<file path="src/rtl/simon_game_ctrl_if.sv">
// Board/datapath handshake bundle for the Simon game sequencer.
// The controller uses the master modport. The datapath/board side uses the slave modport.
interface simon_game_ctrl_if;
  logic       start_btn;
  logic       submit;
  logic       pulse;
  logic       result;
  logic       empty;
  logic       start;
  logic       rst_seedgen;
  logic       clr_segments;
  logic       load_colour;
  logic       load_speed;
  logic [2:0] speed;
  logic       flash_colour;
  logic       player_turn;
  logic [4:0] check_round;
  logic [5:0] current_round;
  logic       game_over;
  logic       win;

  modport master (
    input  start_btn, submit, pulse, result, empty,
    output start, rst_seedgen, clr_segments, load_colour, load_speed, speed,
           flash_colour, player_turn, check_round, current_round, game_over, win
  );

  modport slave (
    output start_btn, submit, pulse, result, empty,
    input  start, rst_seedgen, clr_segments, load_colour, load_speed, speed,
           flash_colour, player_turn, check_round, current_round, game_over, win
  );
endinterface

</file>
<file path="src/rtl/simon_game_ctrl.sv">
// Simon Says game sequencer. It plays back the stored colour sequence oldest-first,
// then checks the player's entries one submit at a time.
module simon_game_ctrl #(
  parameter int unsigned MAX_ROUNDS       = 32,
  parameter int unsigned ROUNDS_PER_SPEED = 4
) (
  input logic               clk,
  input logic               reset,
  simon_game_ctrl_if.master gif
);

  localparam int unsigned ROUND_W = 6;
  localparam int unsigned IDX_W   = 5;
  localparam int unsigned SPEED_W = 3;

  localparam logic [ROUND_W-1:0] MAX_ROUND_VAL = ROUND_W'(MAX_ROUNDS);
  localparam logic [ROUND_W-1:0] RPS_VAL       = ROUND_W'(ROUNDS_PER_SPEED);
  localparam logic [ROUND_W-1:0] SPEED_SAT     = ROUND_W'(4);

  typedef enum logic [3:0] {
    S_IDLE, S_SEED, S_ADD, S_SPEED, S_SHOW_ON, S_SHOW_OFF,
    S_PLAYER, S_CHECK, S_LOSE, S_WIN
  } state_e;

  state_e             state_q, state_d;
  logic [ROUND_W-1:0] current_round_q, current_round_d;
  logic [IDX_W-1:0]   check_round_q, check_round_d;
  logic [SPEED_W-1:0] speed_q, speed_d;
  logic [ROUND_W-1:0] round_inc, spd_raw;

  logic start_q, start_d;
  logic rst_seedgen_q, rst_seedgen_d;
  logic clr_segments_q, clr_segments_d;
  logic load_colour_q, load_colour_d;
  logic load_speed_q, load_speed_d;
  logic flash_q, flash_d;
  logic turn_q, turn_d;
  logic game_over_q, game_over_d;
  logic win_q, win_d;

  // Next-state and datapath update. The outputs are decoded from the next state,
  // so each registered output is in step with the state it belongs to.
  always_comb begin
    state_d         = state_q;
    current_round_d = current_round_q;
    check_round_d   = check_round_q;
    speed_d         = speed_q;
    round_inc       = current_round_q + ROUND_W'(1);
    spd_raw         = round_inc / RPS_VAL;

    unique case (state_q)
      S_IDLE: if (gif.start_btn) state_d = S_SEED;
      S_SEED: begin
        current_round_d = '0;
        state_d         = S_ADD;
      end
      S_ADD: begin
        current_round_d = round_inc;
        speed_d         = (spd_raw > SPEED_SAT) ? SPEED_W'(4) : SPEED_W'(spd_raw);
        state_d         = S_SPEED;
      end
      S_SPEED: begin
        check_round_d = IDX_W'(current_round_q - ROUND_W'(1));
        state_d       = S_SHOW_ON;
      end
      S_SHOW_ON: if (gif.pulse) state_d = S_SHOW_OFF;
      S_SHOW_OFF: begin
        if (gif.pulse) begin
          if (check_round_q == '0) begin
            check_round_d = IDX_W'(current_round_q - ROUND_W'(1));
            state_d       = S_PLAYER;
          end else begin
            check_round_d = check_round_q - IDX_W'(1);
            state_d       = S_SHOW_ON;
          end
        end
      end
      S_PLAYER: if (gif.submit) state_d = S_CHECK;
      S_CHECK: begin
        if (gif.empty || !gif.result) begin
          state_d = S_LOSE;
        end else if (check_round_q != '0) begin
          check_round_d = check_round_q - IDX_W'(1);
          state_d       = S_PLAYER;
        end else if (current_round_q == MAX_ROUND_VAL) begin
          state_d = S_WIN;
        end else begin
          state_d = S_ADD;
        end
      end
      S_LOSE, S_WIN: if (gif.start_btn) state_d = S_SEED;
      default: state_d = S_IDLE;
    endcase

    start_d        = (state_d == S_SEED);
    rst_seedgen_d  = (state_d == S_SEED);
    clr_segments_d = (state_d == S_SEED);
    load_colour_d  = (state_d == S_ADD);
    load_speed_d   = (state_d == S_SPEED);
    flash_d        = (state_d == S_SHOW_ON);
    turn_d         = (state_d == S_PLAYER);
    game_over_d    = (state_d == S_LOSE) || (state_d == S_WIN);
    win_d          = (state_d == S_WIN);
  end

  // State and output registers.
  always_ff @(posedge clk) begin
    if (reset) begin
      state_q         <= S_IDLE;
      current_round_q <= '0;
      check_round_q   <= '0;
      speed_q         <= '0;
      start_q         <= 1'b0;
      rst_seedgen_q   <= 1'b0;
      clr_segments_q  <= 1'b0;
      load_colour_q   <= 1'b0;
      load_speed_q    <= 1'b0;
      flash_q         <= 1'b0;
      turn_q          <= 1'b0;
      game_over_q     <= 1'b0;
      win_q           <= 1'b0;
    end else begin
      state_q         <= state_d;
      current_round_q <= current_round_d;
      check_round_q   <= check_round_d;
      speed_q         <= speed_d;
      start_q         <= start_d;
      rst_seedgen_q   <= rst_seedgen_d;
      clr_segments_q  <= clr_segments_d;
      load_colour_q   <= load_colour_d;
      load_speed_q    <= load_speed_d;
      flash_q         <= flash_d;
      turn_q          <= turn_d;
      game_over_q     <= game_over_d;
      win_q           <= win_d;
    end
  end

  assign gif.start         = start_q;
  assign gif.rst_seedgen   = rst_seedgen_q;
  assign gif.clr_segments  = clr_segments_q;
  assign gif.load_colour   = load_colour_q;
  assign gif.load_speed    = load_speed_q;
  assign gif.speed         = speed_q;
  assign gif.flash_colour  = flash_q;
  assign gif.player_turn   = turn_q;
  assign gif.check_round   = check_round_q;
  assign gif.current_round = current_round_q;
  assign gif.game_over     = game_over_q;
  assign gif.win           = win_q;

endmodule

</file>
<file path="src/flat_wrapper.sv">
// flat-port wrapper written by rule: the top's interface ports become plain ports
module simon_game_ctrl_flat 
#(
  parameter int unsigned MAX_ROUNDS       = 32,
  parameter int unsigned ROUNDS_PER_SPEED = 4
)
  (clk, reset, gif_start_btn, gif_submit, gif_pulse, gif_result, gif_empty, gif_start, gif_rst_seedgen, gif_clr_segments, gif_load_colour, gif_load_speed, gif_speed, gif_flash_colour, gif_player_turn, gif_check_round, gif_current_round, gif_game_over, gif_win);
  simon_game_ctrl_if gif_i ();
  input logic clk;
  input logic reset;
  input wire logic [$bits(gif_i.start_btn)-1:0] gif_start_btn;
  input wire logic [$bits(gif_i.submit)-1:0] gif_submit;
  input wire logic [$bits(gif_i.pulse)-1:0] gif_pulse;
  input wire logic [$bits(gif_i.result)-1:0] gif_result;
  input wire logic [$bits(gif_i.empty)-1:0] gif_empty;
  output wire logic [$bits(gif_i.start)-1:0] gif_start;
  output wire logic [$bits(gif_i.rst_seedgen)-1:0] gif_rst_seedgen;
  output wire logic [$bits(gif_i.clr_segments)-1:0] gif_clr_segments;
  output wire logic [$bits(gif_i.load_colour)-1:0] gif_load_colour;
  output wire logic [$bits(gif_i.load_speed)-1:0] gif_load_speed;
  output wire logic [$bits(gif_i.speed)-1:0] gif_speed;
  output wire logic [$bits(gif_i.flash_colour)-1:0] gif_flash_colour;
  output wire logic [$bits(gif_i.player_turn)-1:0] gif_player_turn;
  output wire logic [$bits(gif_i.check_round)-1:0] gif_check_round;
  output wire logic [$bits(gif_i.current_round)-1:0] gif_current_round;
  output wire logic [$bits(gif_i.game_over)-1:0] gif_game_over;
  output wire logic [$bits(gif_i.win)-1:0] gif_win;
  assign gif_i.start_btn = gif_start_btn;
  assign gif_i.submit = gif_submit;
  assign gif_i.pulse = gif_pulse;
  assign gif_i.result = gif_result;
  assign gif_i.empty = gif_empty;
  assign gif_start = gif_i.start;
  assign gif_rst_seedgen = gif_i.rst_seedgen;
  assign gif_clr_segments = gif_i.clr_segments;
  assign gif_load_colour = gif_i.load_colour;
  assign gif_load_speed = gif_i.load_speed;
  assign gif_speed = gif_i.speed;
  assign gif_flash_colour = gif_i.flash_colour;
  assign gif_player_turn = gif_i.player_turn;
  assign gif_check_round = gif_i.check_round;
  assign gif_current_round = gif_i.current_round;
  assign gif_game_over = gif_i.game_over;
  assign gif_win = gif_i.win;
  simon_game_ctrl #(.MAX_ROUNDS(MAX_ROUNDS), .ROUNDS_PER_SPEED(ROUNDS_PER_SPEED)) u_core (.clk(clk), .reset(reset), .gif(gif_i));
endmodule
</file>
<file path="config.mk">
export PLATFORM = asap7
export DESIGN_NAME = simon_game_ctrl_flat
export DESIGN_NICKNAME = d
export VERILOG_FILES = /design/src/rtl/simon_game_ctrl_if.sv /design/src/rtl/simon_game_ctrl.sv /design/src/flat_wrapper.sv
export SDC_FILE = /design/constraint.sdc
export NUM_CORES = 1
export LEC_CHECK = 0
export ABC_AREA = 0
export ABC_CLOCK_PERIOD_IN_PS = 240
export BUFFER_PORTS_ARGS = -buffer_cell BUFx2_ASAP7_75t_R
export CAP_MARGIN = 25
export CORE_AREA = 1 1 8.6 8.8
export CORNER = BC
export DETAILED_ROUTE_END_ITERATION = 10
export DIE_AREA = 0 0 9.6 9.8
export PLACE_DENSITY = 0.73
export SYNTH_ARGS = -nofsm -noshare
export SYNTH_HDL_FRONTEND = slang
export SYNTH_SLANG_ARGS = --single-unit
</file>
<file path="constraint.sdc">
# times in ps, capacitances in fF
create_clock -name clk -period 240 [get_ports clk]
set_input_delay 24 -clock clk [delete_from_list [all_inputs] [get_ports clk]]
set_output_delay 24 -clock clk [all_outputs]
set_load 10 [all_outputs]
</file>
## Word level (Yosys, flattened, before mapping)

Cells that the tools add are included.

| word-level totals | value |
|---|---|
| memories | 0 |
| logic and storage cells | 61 |
| bits in writable memories | 0 |
| bits in latches | 0 |
| flip-flop bits (word level) | 25 |
| output and inout port bits | 23 |
| bits of input ports | 7 |
| ROM bits | 0 |

| cells by class | value |
|---|---|
| divide/modulo/power cells | 0 |
| reduce and logical (&&, ||, !) cells | 10 |
| equality and inequality tests | 20 |
| multipliers | 0 |
| bitwise gates (word level) | 0 |
| $lt $le $gt $ge | 1 |
| mux-type cells | 16 |
| shifts and indexed selects | 0 |
| add/subtract/negate cells | 3 |

Operators by type and width:

| kind | count |
|---|---|
| $pmux 4 s8 | 1 |
| $mux 4 | 7 |
| $eq 4x3->1 const B | 6 |
| $mux 5 | 4 |
| $eq 4x2->1 const B | 4 |
| $eq 4x4->1 const B | 4 |
| $pmux 5 s3 | 1 |
| $pmux 6 s2 | 1 |
| $sub 5x1->5 const B | 2 |
| $eq 4x1->1 const B | 2 |
| $add 6x1->6 const B | 1 |
| $eq 6x6->1 const B | 1 |
| $logic_not 5->1 | 1 |
| $reduce_bool 5->1 | 1 |
| $gt 4x3->1 const B | 1 |
| $logic_not 4->1 | 1 |
| $ne 2x2->1 const B | 2 |
| $reduce_and 4->1 | 1 |
| $mux 3 | 1 |
| $reduce_bool 3->1 | 1 |
| $reduce_or 3->1 | 1 |
| $logic_or 1x1->1 | 2 |
| $mux 2 | 1 |
| $ne 2x1->1 const B | 1 |
| other kinds (2) | 2 |

## Longest topological paths before layout

Gate-level depths: netlist of the first run.

| depth | value |
|---|---|
| word-level depth | 7 |
| depth in mapped cells | 7 |
| mapped depth without buffers | 5 |

## Least setup slack after synthesis of the first run

No wires, ideal clock.

| path | value |
|---|---|
| path kind | register to register |
| start point | reg u_core.check_round_q[2] (netlist: u_core.gif.check_round[2]) |
| end point | reg u_core.start_q (netlist: u_core.gif.start) |
| buffers on the path | 0 |
| slack | 46.2 ps |
| library setup time | 15.2 ps |
| arrival | 178.6 ps |
| stages on the path, launching flop included | 6 |
| path through | DFFHQNx1 > AND5x2 > AND4x2 > AND3x1 > OA31x2 > AND3x2 |

| between the ends | value |
|---|---|
| cells in the longest elaborated chain, start to end | 5 |
| elaborated cells on any way between the ends | 8 |

Ends and longest elaborated chain:

| what | RTL line | source |
|---|---|---|
| start: declaration | simon_game_ctrl.sv:27 | `logic [IDX_W-1:0] check_round_q, check_round_d;` |
| start signal: assignment | simon_game_ctrl.sv:125 | `check_round_q <= check_round_d;` |
| $reduce_bool 5->1 / $logic_not 5->1 (equally long branches) | simon_game_ctrl.sv:82, simon_game_ctrl.sv:69 |  |
| $mux 4 / $mux 2 (equally long branches) | simon_game_ctrl.sv:82, simon_game_ctrl.sv:69 |  |
| $mux 4, on equally long branches | simon_game_ctrl.sv:80, simon_game_ctrl.sv:68 |  |
| $pmux 4 s8 * | simon_game_ctrl.sv:51 | `unique case (state_q)` |
| $eq 4x1->1 * | simon_game_ctrl.sv:95 | `start_d = (state_d == S_SEED);` |
| end signal: assignment | simon_game_ctrl.sv:127 | `start_q <= start_d;` |
| end: declaration | simon_game_ctrl.sv:31 | `logic start_q, start_d;` |

Mark *: on every way between the ends. The rest lies on a longest branch, timed or not.
A chain may end at the register's enable or synchronous reset.

## Worst setup path in the final report of the first run

| path | value |
|---|---|
| start point | reg u_core.state_q[0] |
| end point | reg u_core.check_round_q[2] (netlist: u_core.gif.check_round[2]) |

| between the ends | value |
|---|---|
| cells in the longest elaborated chain, start to end | 3 |
| elaborated cells on any way between the ends | 9 |

Ends and longest elaborated chain:

| what | RTL line | source |
|---|---|---|
| start: declaration | simon_game_ctrl.sv:25 | `state_e state_q, state_d;` |
| start signal: assignment | simon_game_ctrl.sv:123 | `state_q <= state_d;` |
| $eq 4x3->1 / $eq 4x2->1 (equally long branches) | simon_game_ctrl.sv:51 |  |
| $ne 2x2->1 (no source line) (tied with other cells) | - |  |
| $reduce_and 4->1 (no source line) | - |  |

Several ways; a longest one is shown, not always the timed one.

==> results by group, run 1 <==
Clock tree
  – CTS tree: done
  – TritonCTS sink count: 24
  – CTS H-tree depth: 1
  – Hold Buf Count CTS: 0
  – Post-CTS sizing: 0
  – Clock root cell: BUFx2
  – CTS Buf Count: 3
  – Post-CTS setup buffers: 0
  – Reg clk slew, reported paths: 32 ps
  – Worst-case clock buffer depth: 2
  – Worst-Skew Late Latency: 37 ps

Routing
  – Post-DRT Antenna Nets: 0
  – Wire length on M4: 34 microns
  – Drt via density: 6.08
  – Routed vias: 1624
  – Drt total wl: 405 microns
  – DRT M2 WL: 161 microns
  – Iter 0 DRT Violations: 70
  – DR DRC count: 0
  – Drt first pass iters: 2
  – Avg WL per Cell: 1.52 microns
  – M3 WL: 199 microns

STA
  – Final slew viol count: 0
  – Unrepaired setup endpoints after global routing: false
  – Fmax: 4840 MHz
  – Slew margin rel.: 78.1%
  – Final hold vios: 0
  – Clk_skew: 3.84 ps
  – Crit path time final: 207 ps
  – TNS Setup: 0 ps
  – Setup violators final: 0
  – Least-Margin Pin Slew: 70.0 ps
  – Period utilisation layout: 86.0%

Global routing
  – Aggregate global routing overflow: 0
  – Total track usage: 5.57%
  – Vias in the first global route: 1530
  – Largest net degree at the start of global routing: 15
  – First-pass GRT wire length: 677 microns

Die
  – DIE HEIGHT: 9.80 microns
  – Die X: 9.60 microns
  – Row cnt: 28
  – Initial core utilization: 39.0%
  – Core ar.: 57.2 sq um
  – I/O pin count: 30
  – Die area: 94.1 sq um

Pwr
  – Switching part of the total: 36.8%
  – Power Density: 14700 nW/um^2
  – Combinational share of power: 35.7%
  – Switch Pwr: 0.138 mW
  – Leak Pwr: 16.6 nW
  – Worst VDD drop: 3.45 mV
  – Seq pwr share: 46.0%
  – Share of total power in the clock network: 18.3%
  – Int Pwr: 0.237 mW

Critical path
  – CP Capture Point: u_core.gif.check_round[2]
  – CP required: 279 ps
  – Worst-path maximum fanout: 11
  – Worst setup SP type: flop
  – Critical Path Sink Type: flop
  – Reg-to-reg setup timing slack: 33 ps
  – Setup Crit Path Kind: reg -> reg
  – Critical R2R Capture: u_core.gif.check_round[2]
  – CP arrival: 245 ps
  – Worst r2r src: u_core.state_q[0]
  – R2r worst-path depth: 5
  – CP Launch Point: u_core.state_q[0]

Synth
  – Mapped Nets: 194
  – Register area share after synthesis: 31.4%
  – Synth Register Bits: 24
  – Syn_area_per_cell: 0.119 sq um
  – Area of the mapped netlist: 22.3 sq um
  – Gate Count Post-Synth: 187
  – Synth unique cells: 34
  – Yosys warning total: 1

Cells and area
  – Util after Layout: 44.6%
  – Most common cell after layout, fill and taps aside: BUFx2
  – Diode count: 0
  – Multi-input logic area: 12.6 sq um
  – Share of post-route cells with drive strength above 1: 38.9%
  – Most frequent cells in the layout: BUFx2 (32), INVx1 (27), DFFHQNx1 (24)
  – Area growth, synth to finish: 14.4%
  – Layout Nets: 219
  – Storage element area: 7.00 sq um
  – Fillcell total: 312

Flow run
  – Max-cap violations: 0

Placement
  – Final GP Congestion: 0.504
  – Post-DP HPWL: 311 microns
  – Port Buf Inserts: 29

Min path
  – HP Class: in -> reg

Run status
  – Status: completed
==> area by class of cell <==
type | instances | area share, %
Timing Repair Buffer | 34 | 10.0
Sequential cell | 24 | 27.5
Inverter | 30 | 5.43
Clock inverter | 1 | 0.286
Multi-Input combinational cell | 119 | 49.5
Tap cell | 56 | 6.41
Clock buffer | 3 | 0.858
==> routing by layer <==
metal / GRT usage, % / share of wire [%]
M7: 0 / 0
M2: 12.6 / 40
M4: 2.33 / 8.4
M5: 1.52 / 2.5
M6: 0 / 0
M3: 10.7 / 49
==> Yosys cell counts (all sizes together) <==
library cell	count	area share, %
OR2	2	0.79
INV	30	6.2
XNOR2	5	3.6
NAND3	1	0.72
AND4	6	2.9
DFFHQN	24	31
OR4	4	1.8
AND3	12	4.8
AO21	12	4.7
NAND2	8	3.1
OR3	11	4.3
OA21	10	4.6
AND5	2	1.8
OA211	3	1.6
OAI21	5	2.6
AOI221	1	0.92
NOR3	3	2.2
NOR2	7	2.7
OA31	1	0.98
BUF	14	5.7
AND2	13	5.1
AO32	2	1.0
AOI21	7	3.7
OAI22	1	0.65
AO33	2	1.3
AOI22	1	0.65
==> logic make-up (layout without fill, tap and decap cells) <==
family,after synthesis,count (layout),share of synthesized area [%]
AOI/OAI and AO/OA,45,45,22.7
buffers and inverters,44,68,11.9
DFF,24,24,31.4
xor gates and xnor gates,5,5,3.60
and+or+nand+nor,69,69,30.4
==> through the flow <==
stage          instance area, sq um  instances  worst slack, ps  hold WS [ps]  total power [mW]
3_5_place_dp                   25.2        263             34.4          46.6             0.312
5_1_grt                        25.5        267             28.3          3.94             0.386
6_report                       25.5        267             33.5          3.97             0.375
3_3_place_gp                   25.2        263             37.1          46.6             0.312
2_1_floorplan                  22.3        187             46.2          40.6             0.299
4_1_cts                        25.5        267             34.8          3.27             0.377
==> power by group through the flow <==
stage / combinational [mW] / clock (mW) / sequential (mW)
5_1_grt: 0.139 / 0.0741 / 0.173
3_3_place_gp: 0.133 / 0 / 0.178
3_5_place_dp: 0.134 / 0 / 0.178
4_1_cts: 0.134 / 0.0705 / 0.172
6_report: 0.134 / 0.0686 / 0.172
2_1_floorplan: 0.125 / 0 / 0.174
==> state kept, by name (all words and copies together) (netlist names) <==
name                      count
u_core.state_q                4
u_core.gif.check_round        5
u_core.gif.current_round      6
u_core.gif.load_speed         1
u_core.gif.win                1
u_core.gif.speed              3
u_core.gif.player_turn        1
u_core.gif.load_colour        1
u_core.gif.start              1
u_core.gif.flash_colour       1
==> critical path, stage by stage (launching register included) <==
cell	delay (ps)
DFFHQNx1	64
INVx1	25
AND2x2	24
OA211x2	41
OA211x2	35
OA21x2	17
==> worst min path at each step <==
| stage | startpoint | end | slack (ps) | depth (start not counted) |
|---|---|---|---|---|
| 2_1_floorplan | gif_empty | u_core.state_q[2] | 41 | 3 |
| 3_3_place_gp | reset | u_core.gif.current_round[5] | 47 | 2 |
| 3_5_place_dp | reset | u_core.gif.current_round[1] | 47 | 2 |
| 4_1_cts | reset | u_core.gif.current_round[1] | 3 | 2 |
| 5_1_grt | reset | u_core.gif.current_round[1] | 4 | 2 |
| 6_report | reset | u_core.gif.current_round[1] | 4 | 2 |
(Power assumes the default switching activity.)
==> run 2, diff against run 1 <==
Settings changed: CORE_AREA 1 1 8.6 8.8 to 1 1 7.5 7.7, DIE_AREA 0 0 9.6 9.8 to 0 0 8.5 8.7, PLACE_DENSITY 0.73 to 0.9.
==> results by group, run 2 (synthesis results as in run 1) <==
Min path
  – HP Class: in -> reg

Clock tree
  – CTS H-tree depth: 1
  – CTS Buf Count: 3
  – TritonCTS sink count: 24
  – Post-CTS setup buffers: 0
  – Post-CTS sizing: 0
  – Clock root cell: BUFx2
  – Worst-Skew Late Latency: 37 ps
  – CTS tree: done
  – Reg clk slew, reported paths: 32 ps
  – Worst-case clock buffer depth: 2
  – Hold Buf Count CTS: 0

Critical path
  – Peak per-stage delay on the critical path: 54 ps
  – CP top delay family: simple AND/OR/NAND/NOR gates
  – Worst-path maximum fanout: 5
  – CP bufs+invs: 0
  – Slowest CP cell: DFFHQNx1
  – Worst setup SP type: flop
  – CP required: 269 ps
  – Critical Path Sink Type: flop
  – Setup Crit Path Kind: reg -> reg
  – CP arrival: 231 ps
  – Critical-path cell list: AND5x2 -> AND4x2 -> AND3x1 -> OA31x2 -> AND3x2

Flow run
  – Max-cap violations: 0

Cells and area
  – Most frequent cells in the layout: BUFx2 (32), INVx1 (27), DFFHQNx1 (24)
  – Area growth, synth to finish: 14.3%
  – Max FFs per register: 6
  – Non-filler cells, final: 261
  – Diode count: 0
  – Most common cell after layout, fill and taps aside: BUFx2
  – Layout Nets: 221
  – Share of post-route cells with drive strength above 1: 39.4%

Placement
  – Port Buf Inserts: 29
  – Placed Cells: 257
  – Setup slack at placement: 38.1 ps
  – Final GP Congestion: 0.507
  – Post-DP HPWL: 304 microns

STA
  – Crit path time final: 202 ps
  – Worst setup slack after layout: 37.6 ps
  – Unrepaired setup endpoints after global routing: false
  – Least-Margin Pin Slew: 69.8 ps
  – Slew margin rel.: 78.2%
  – Period utilisation layout: 84.3%
  – TNS Setup: 0 ps
  – Final hold vios: 0
  – Clk_skew: 3.45 ps
  – Setup violators final: 0
  – Fmax: 4940 MHz
  – Final slew viol count: 0

Global routing
  – Grt M4 use: 2.51%
  – Aggregate global routing overflow: 0
  – Gr busiest metal: M2
  – Total track usage: 6.66%
  – Grt M3 use: 13.5%
  – First-pass GRT wire length: 628 microns
  – Vias in the first global route: 1505
  – M2 global-route usage: 14.3%
  – Largest net degree at the start of global routing: 14

Routing
  – Drt first pass iters: 3
  – Drt total wl: 388 microns
  – Post-DRT Antenna Nets: 0
  – Routed vias: 1658
  – Iter 0 DRT Violations: 32
  – Wire length on M4: 38 microns
  – M3 WL: 194 microns
  – DR DRC count: 0
  – Avg WL per Cell: 1.49 microns
  – DRT M2 WL: 144 microns
  – Drt via density: 6.35

Run status
  – Status: completed

Die
  – Row cnt: 24
  – Core ar.: 41.6 sq um
  – Die X: 8.50 microns
  – DIE HEIGHT: 8.70 microns
  – Initial core utilization: 53.5%
  – Die area: 74.0 sq um
  – I/O pin count: 30

Pwr
  – Leak Pwr: 16.9 nW
  – Worst VDD drop: 3.74 mV
  – Power Density: 15000 nW/um^2
==> run 2: cell count changes in the layout (fill, tap and decap cells not counted) <==
cell	before	now
BUFx4f	0	1
INVx3	1	0
BUFx3	5	7
==> run 2: path summary, 6_finish.rpt <==
check	startpoint	to	slack, ps	cells after the start
setup / recovery	u_core.gif.check_round[2]	u_core.gif.win	38	5
hold / removal	reset	u_core.gif.current_round[1]	4	2
setup reg to reg	u_core.gif.check_round[2]	u_core.gif.win	38	5
hold reg to reg	u_core.gif.speed[2]	u_core.gif.speed[2]	51	2
==> run 2: layer usage <==
layer	vias to the layer above	part of all wire (%)
M7	-	0
M6	0	0
M5	0	3.1
M4	16	9.8
M3	90	50
M2	868	37
M1	684	-
==> run 2: area by class of cell <==
type / count / area, sq um
Fill cell: 216 / 16.2
Inverter: 30 / 1.39
Sequential cell: 24 / 7.00
Timing Repair Buffer: 36 / 2.73
Clock buffer: 4 / 0.335
Multi-Input combinational cell: 119 / 12.6
Tap cell: 48 / 1.40
==> run 2: report_power, final <==
| part | leakage [nW] | switching, mW | total [mW] | internal, mW |
|---|---|---|---|---|
| Combinational | 12.7 | 0.0803 | 0.136 | 0.0553 |
| Clock | 0.217 | 0.0482 | 0.0753 | 0.0272 |
| Sequential | 3.95 | 0.00885 | 0.172 | 0.163 |
==> run 2: through the flow <==
stage	utilization [%]	instance area, sq um	power [mW]	hold WS, ps
global placement	60.4	25.1	0.312	45.8
finish	61.2	25.5	0.383	4.11
floorplan	-	22.3	0.299	40.6
global route	61.2	25.5	0.392	3.94
detailed placement	60.4	25.1	0.313	45.9
CTS	61.2	25.5	0.383	4.28
==> run 3, diff against run 2 <==
Settings changed: ABC_CLOCK_PERIOD_IN_PS 240 to 190.
Clock period 240 ps to 190 ps, I/O delays scaled along.
==> results by group, run 3 (synthesis results as in run 1) <==
Run status
  – Status: completed

Die
  – Row cnt: 24
  – Initial core utilization: 53.5%
  – Die area: 74.0 sq um
  – I/O pin count: 30
  – Core ar.: 41.6 sq um
  – Die X: 8.50 microns
  – DIE HEIGHT: 8.70 microns

Placement
  – Final GP Congestion: 0.513
  – Port Buf Inserts: 29
  – Post-DP HPWL: 344 microns
  – Setup slack at placement: 2.81 ps

Critical path
  – Worst-path maximum fanout: 5
  – Setup Crit Path Kind: reg -> reg
  – CP arrival: 216 ps
  – Slowest CP cell: DFFHQNx1
  – CP required: 220 ps
  – Peak per-stage delay on the critical path: 45 ps
  – Critical Path Sink Type: flop
  – Critical-path cell list: AND5x2 -> AND4x2 -> AND3x1 -> OA31x2 -> AND3x2
  – Worst setup SP type: flop

STA
  – Unrepaired setup endpoints after global routing: false
  – Clk_skew: 3.67 ps
  – Setup violators final: 0
  – Worst setup slack after layout: 3.92 ps
  – Fmax: 5370 MHz
  – Least-Margin Pin Slew: 67.7 ps
  – Slew margin rel.: 78.8%
  – Period utilisation layout: 97.9%
  – Final slew viol count: 0
  – Final hold vios: 0
  – Crit path time final: 186 ps

Pwr
  – Share of total power in the clock network: 18.0%
  – Seq pwr share: 43.1%
  – Power Density: 18200 nW/um^2
  – Switching part of the total: 36.5%
  – Switch Pwr: 0.180 mW
  – Worst VDD drop: 4.78 mV
  – Combinational share of power: 38.9%
  – Pwr Total: 0.492 mW
  – Int Pwr: 0.312 mW
  – Leak Pwr: 19.3 nW

Routing
  – DR DRC count: 0
  – Drt via density: 6.19
  – Post-DRT Antenna Nets: 0
  – Drt first pass iters: 2
  – Drt total wl: 430 microns
  – Iter 0 DRT Violations: 15
  – Avg WL per Cell: 1.54 microns
  – Routed vias: 1726

Cells and area
  – Layout Nets: 239
  – Fillcell total: 233
  – Diode count: 0
  – Multi-input logic area: 12.6 sq um
  – Most common cell after layout, fill and taps aside: BUFx2
  – Area growth, synth to finish: 21.4%
  – Max FFs per register: 6
  – Storage element area: 7.00 sq um
  – Most frequent cells in the layout: BUFx2 (33), INVx1 (27), DFFHQNx1 (24)
  – Share of post-route cells with drive strength above 1: 44.2%

Clock tree
  – Post-CTS sizing: 0
  – CTS Buf Count: 3
  – Reg clk slew, reported paths: 33 ps
  – Worst-case clock buffer depth: 2
  – Worst-Skew Late Latency: 38 ps
  – CTS tree: done
  – Post-CTS setup buffers: 0
  – CTS H-tree depth: 1
  – Clock root cell: BUFx2
  – TritonCTS sink count: 24

Min path
  – HP Class: in -> reg

Global routing
  – Total track usage: 7.53%
  – First-pass GRT wire length: 706 microns
  – Vias in the first global route: 1631
  – Aggregate global routing overflow: 0
  – Largest net degree at the start of global routing: 15

Flow run
  – Max-cap violations: 0
-- run 3: worst max-delay path: cells and delay by family (launching register included) --
family	cells	cell delay, ps
compound gates	1	22
flops	1	45
simple gates	4	110
-- run 3: what timing repair did --
item	CTS	global route
hold buffers	1	0
setup endpoints to repair	0	1
endpoints found under the hold margin	3	0
-- run 3: layout make-up --
type / instances / area share [%]
multi-input cells: 119 / 46.7
repair buffers: 54 / 16.1
flip-flops and latches: 24 / 25.9
clock buffers: 3 / 0.809
clock inverters: 1 / 0.270
inverters: 30 / 5.12
well taps: 48 / 5.18
-- run 3: stage by stage --
step,hold slack (ps),std cells,utilization (%),cell area (sq um),TNS (ps)
finish,8.90,279,65.0,27.0,0
global placement,40.9,274,64.1,26.7,0
global route,9.91,279,65.0,27.0,0
detailed placement,41.2,274,64.1,26.7,0
CTS,9.23,279,65.0,27.0,0
floorplan,35.4,187,-,22.3,-8.36
-- run 3: worst paths after layout --
kind / startpoint / endpoint / slack, ps / cells past startpoint
max: u_core.gif.check_round[4] / u_core.gif.win / 4 / 5
min: reset / u_core.gif.current_round[5] / 9 / 3
max reg2reg: u_core.gif.check_round[4] / u_core.gif.win / 4 / 5
min reg2reg: u_core.gif.speed[0] / u_core.gif.speed[0] / 51 / 2
-- run 3: power by group through the flow --
stage	sequential [mW]	clock [mW]	combinational, mW
global route	0.213	0.0934	0.198
detailed placement	0.220	0	0.191
CTS	0.212	0.0881	0.192
finish	0.212	0.0886	0.191
global placement	0.220	0	0.189
floorplan	0.219	0	0.158
-- run 3: layer usage --
layer / wire length [microns] / track usage [%] / vias up / part of all wire, %
M1: - / - / 720 / -
M2: 152 / 15.0 / 895 / 35
M3: 220 / 16.1 / 95 / 51
M4: 43 / 2.62 / 16 / 10
M5: 14 / 2.67 / 0 / 3.3
M6: 0 / 0 / 0 / 0
M7: 0 / 0 / - / 0
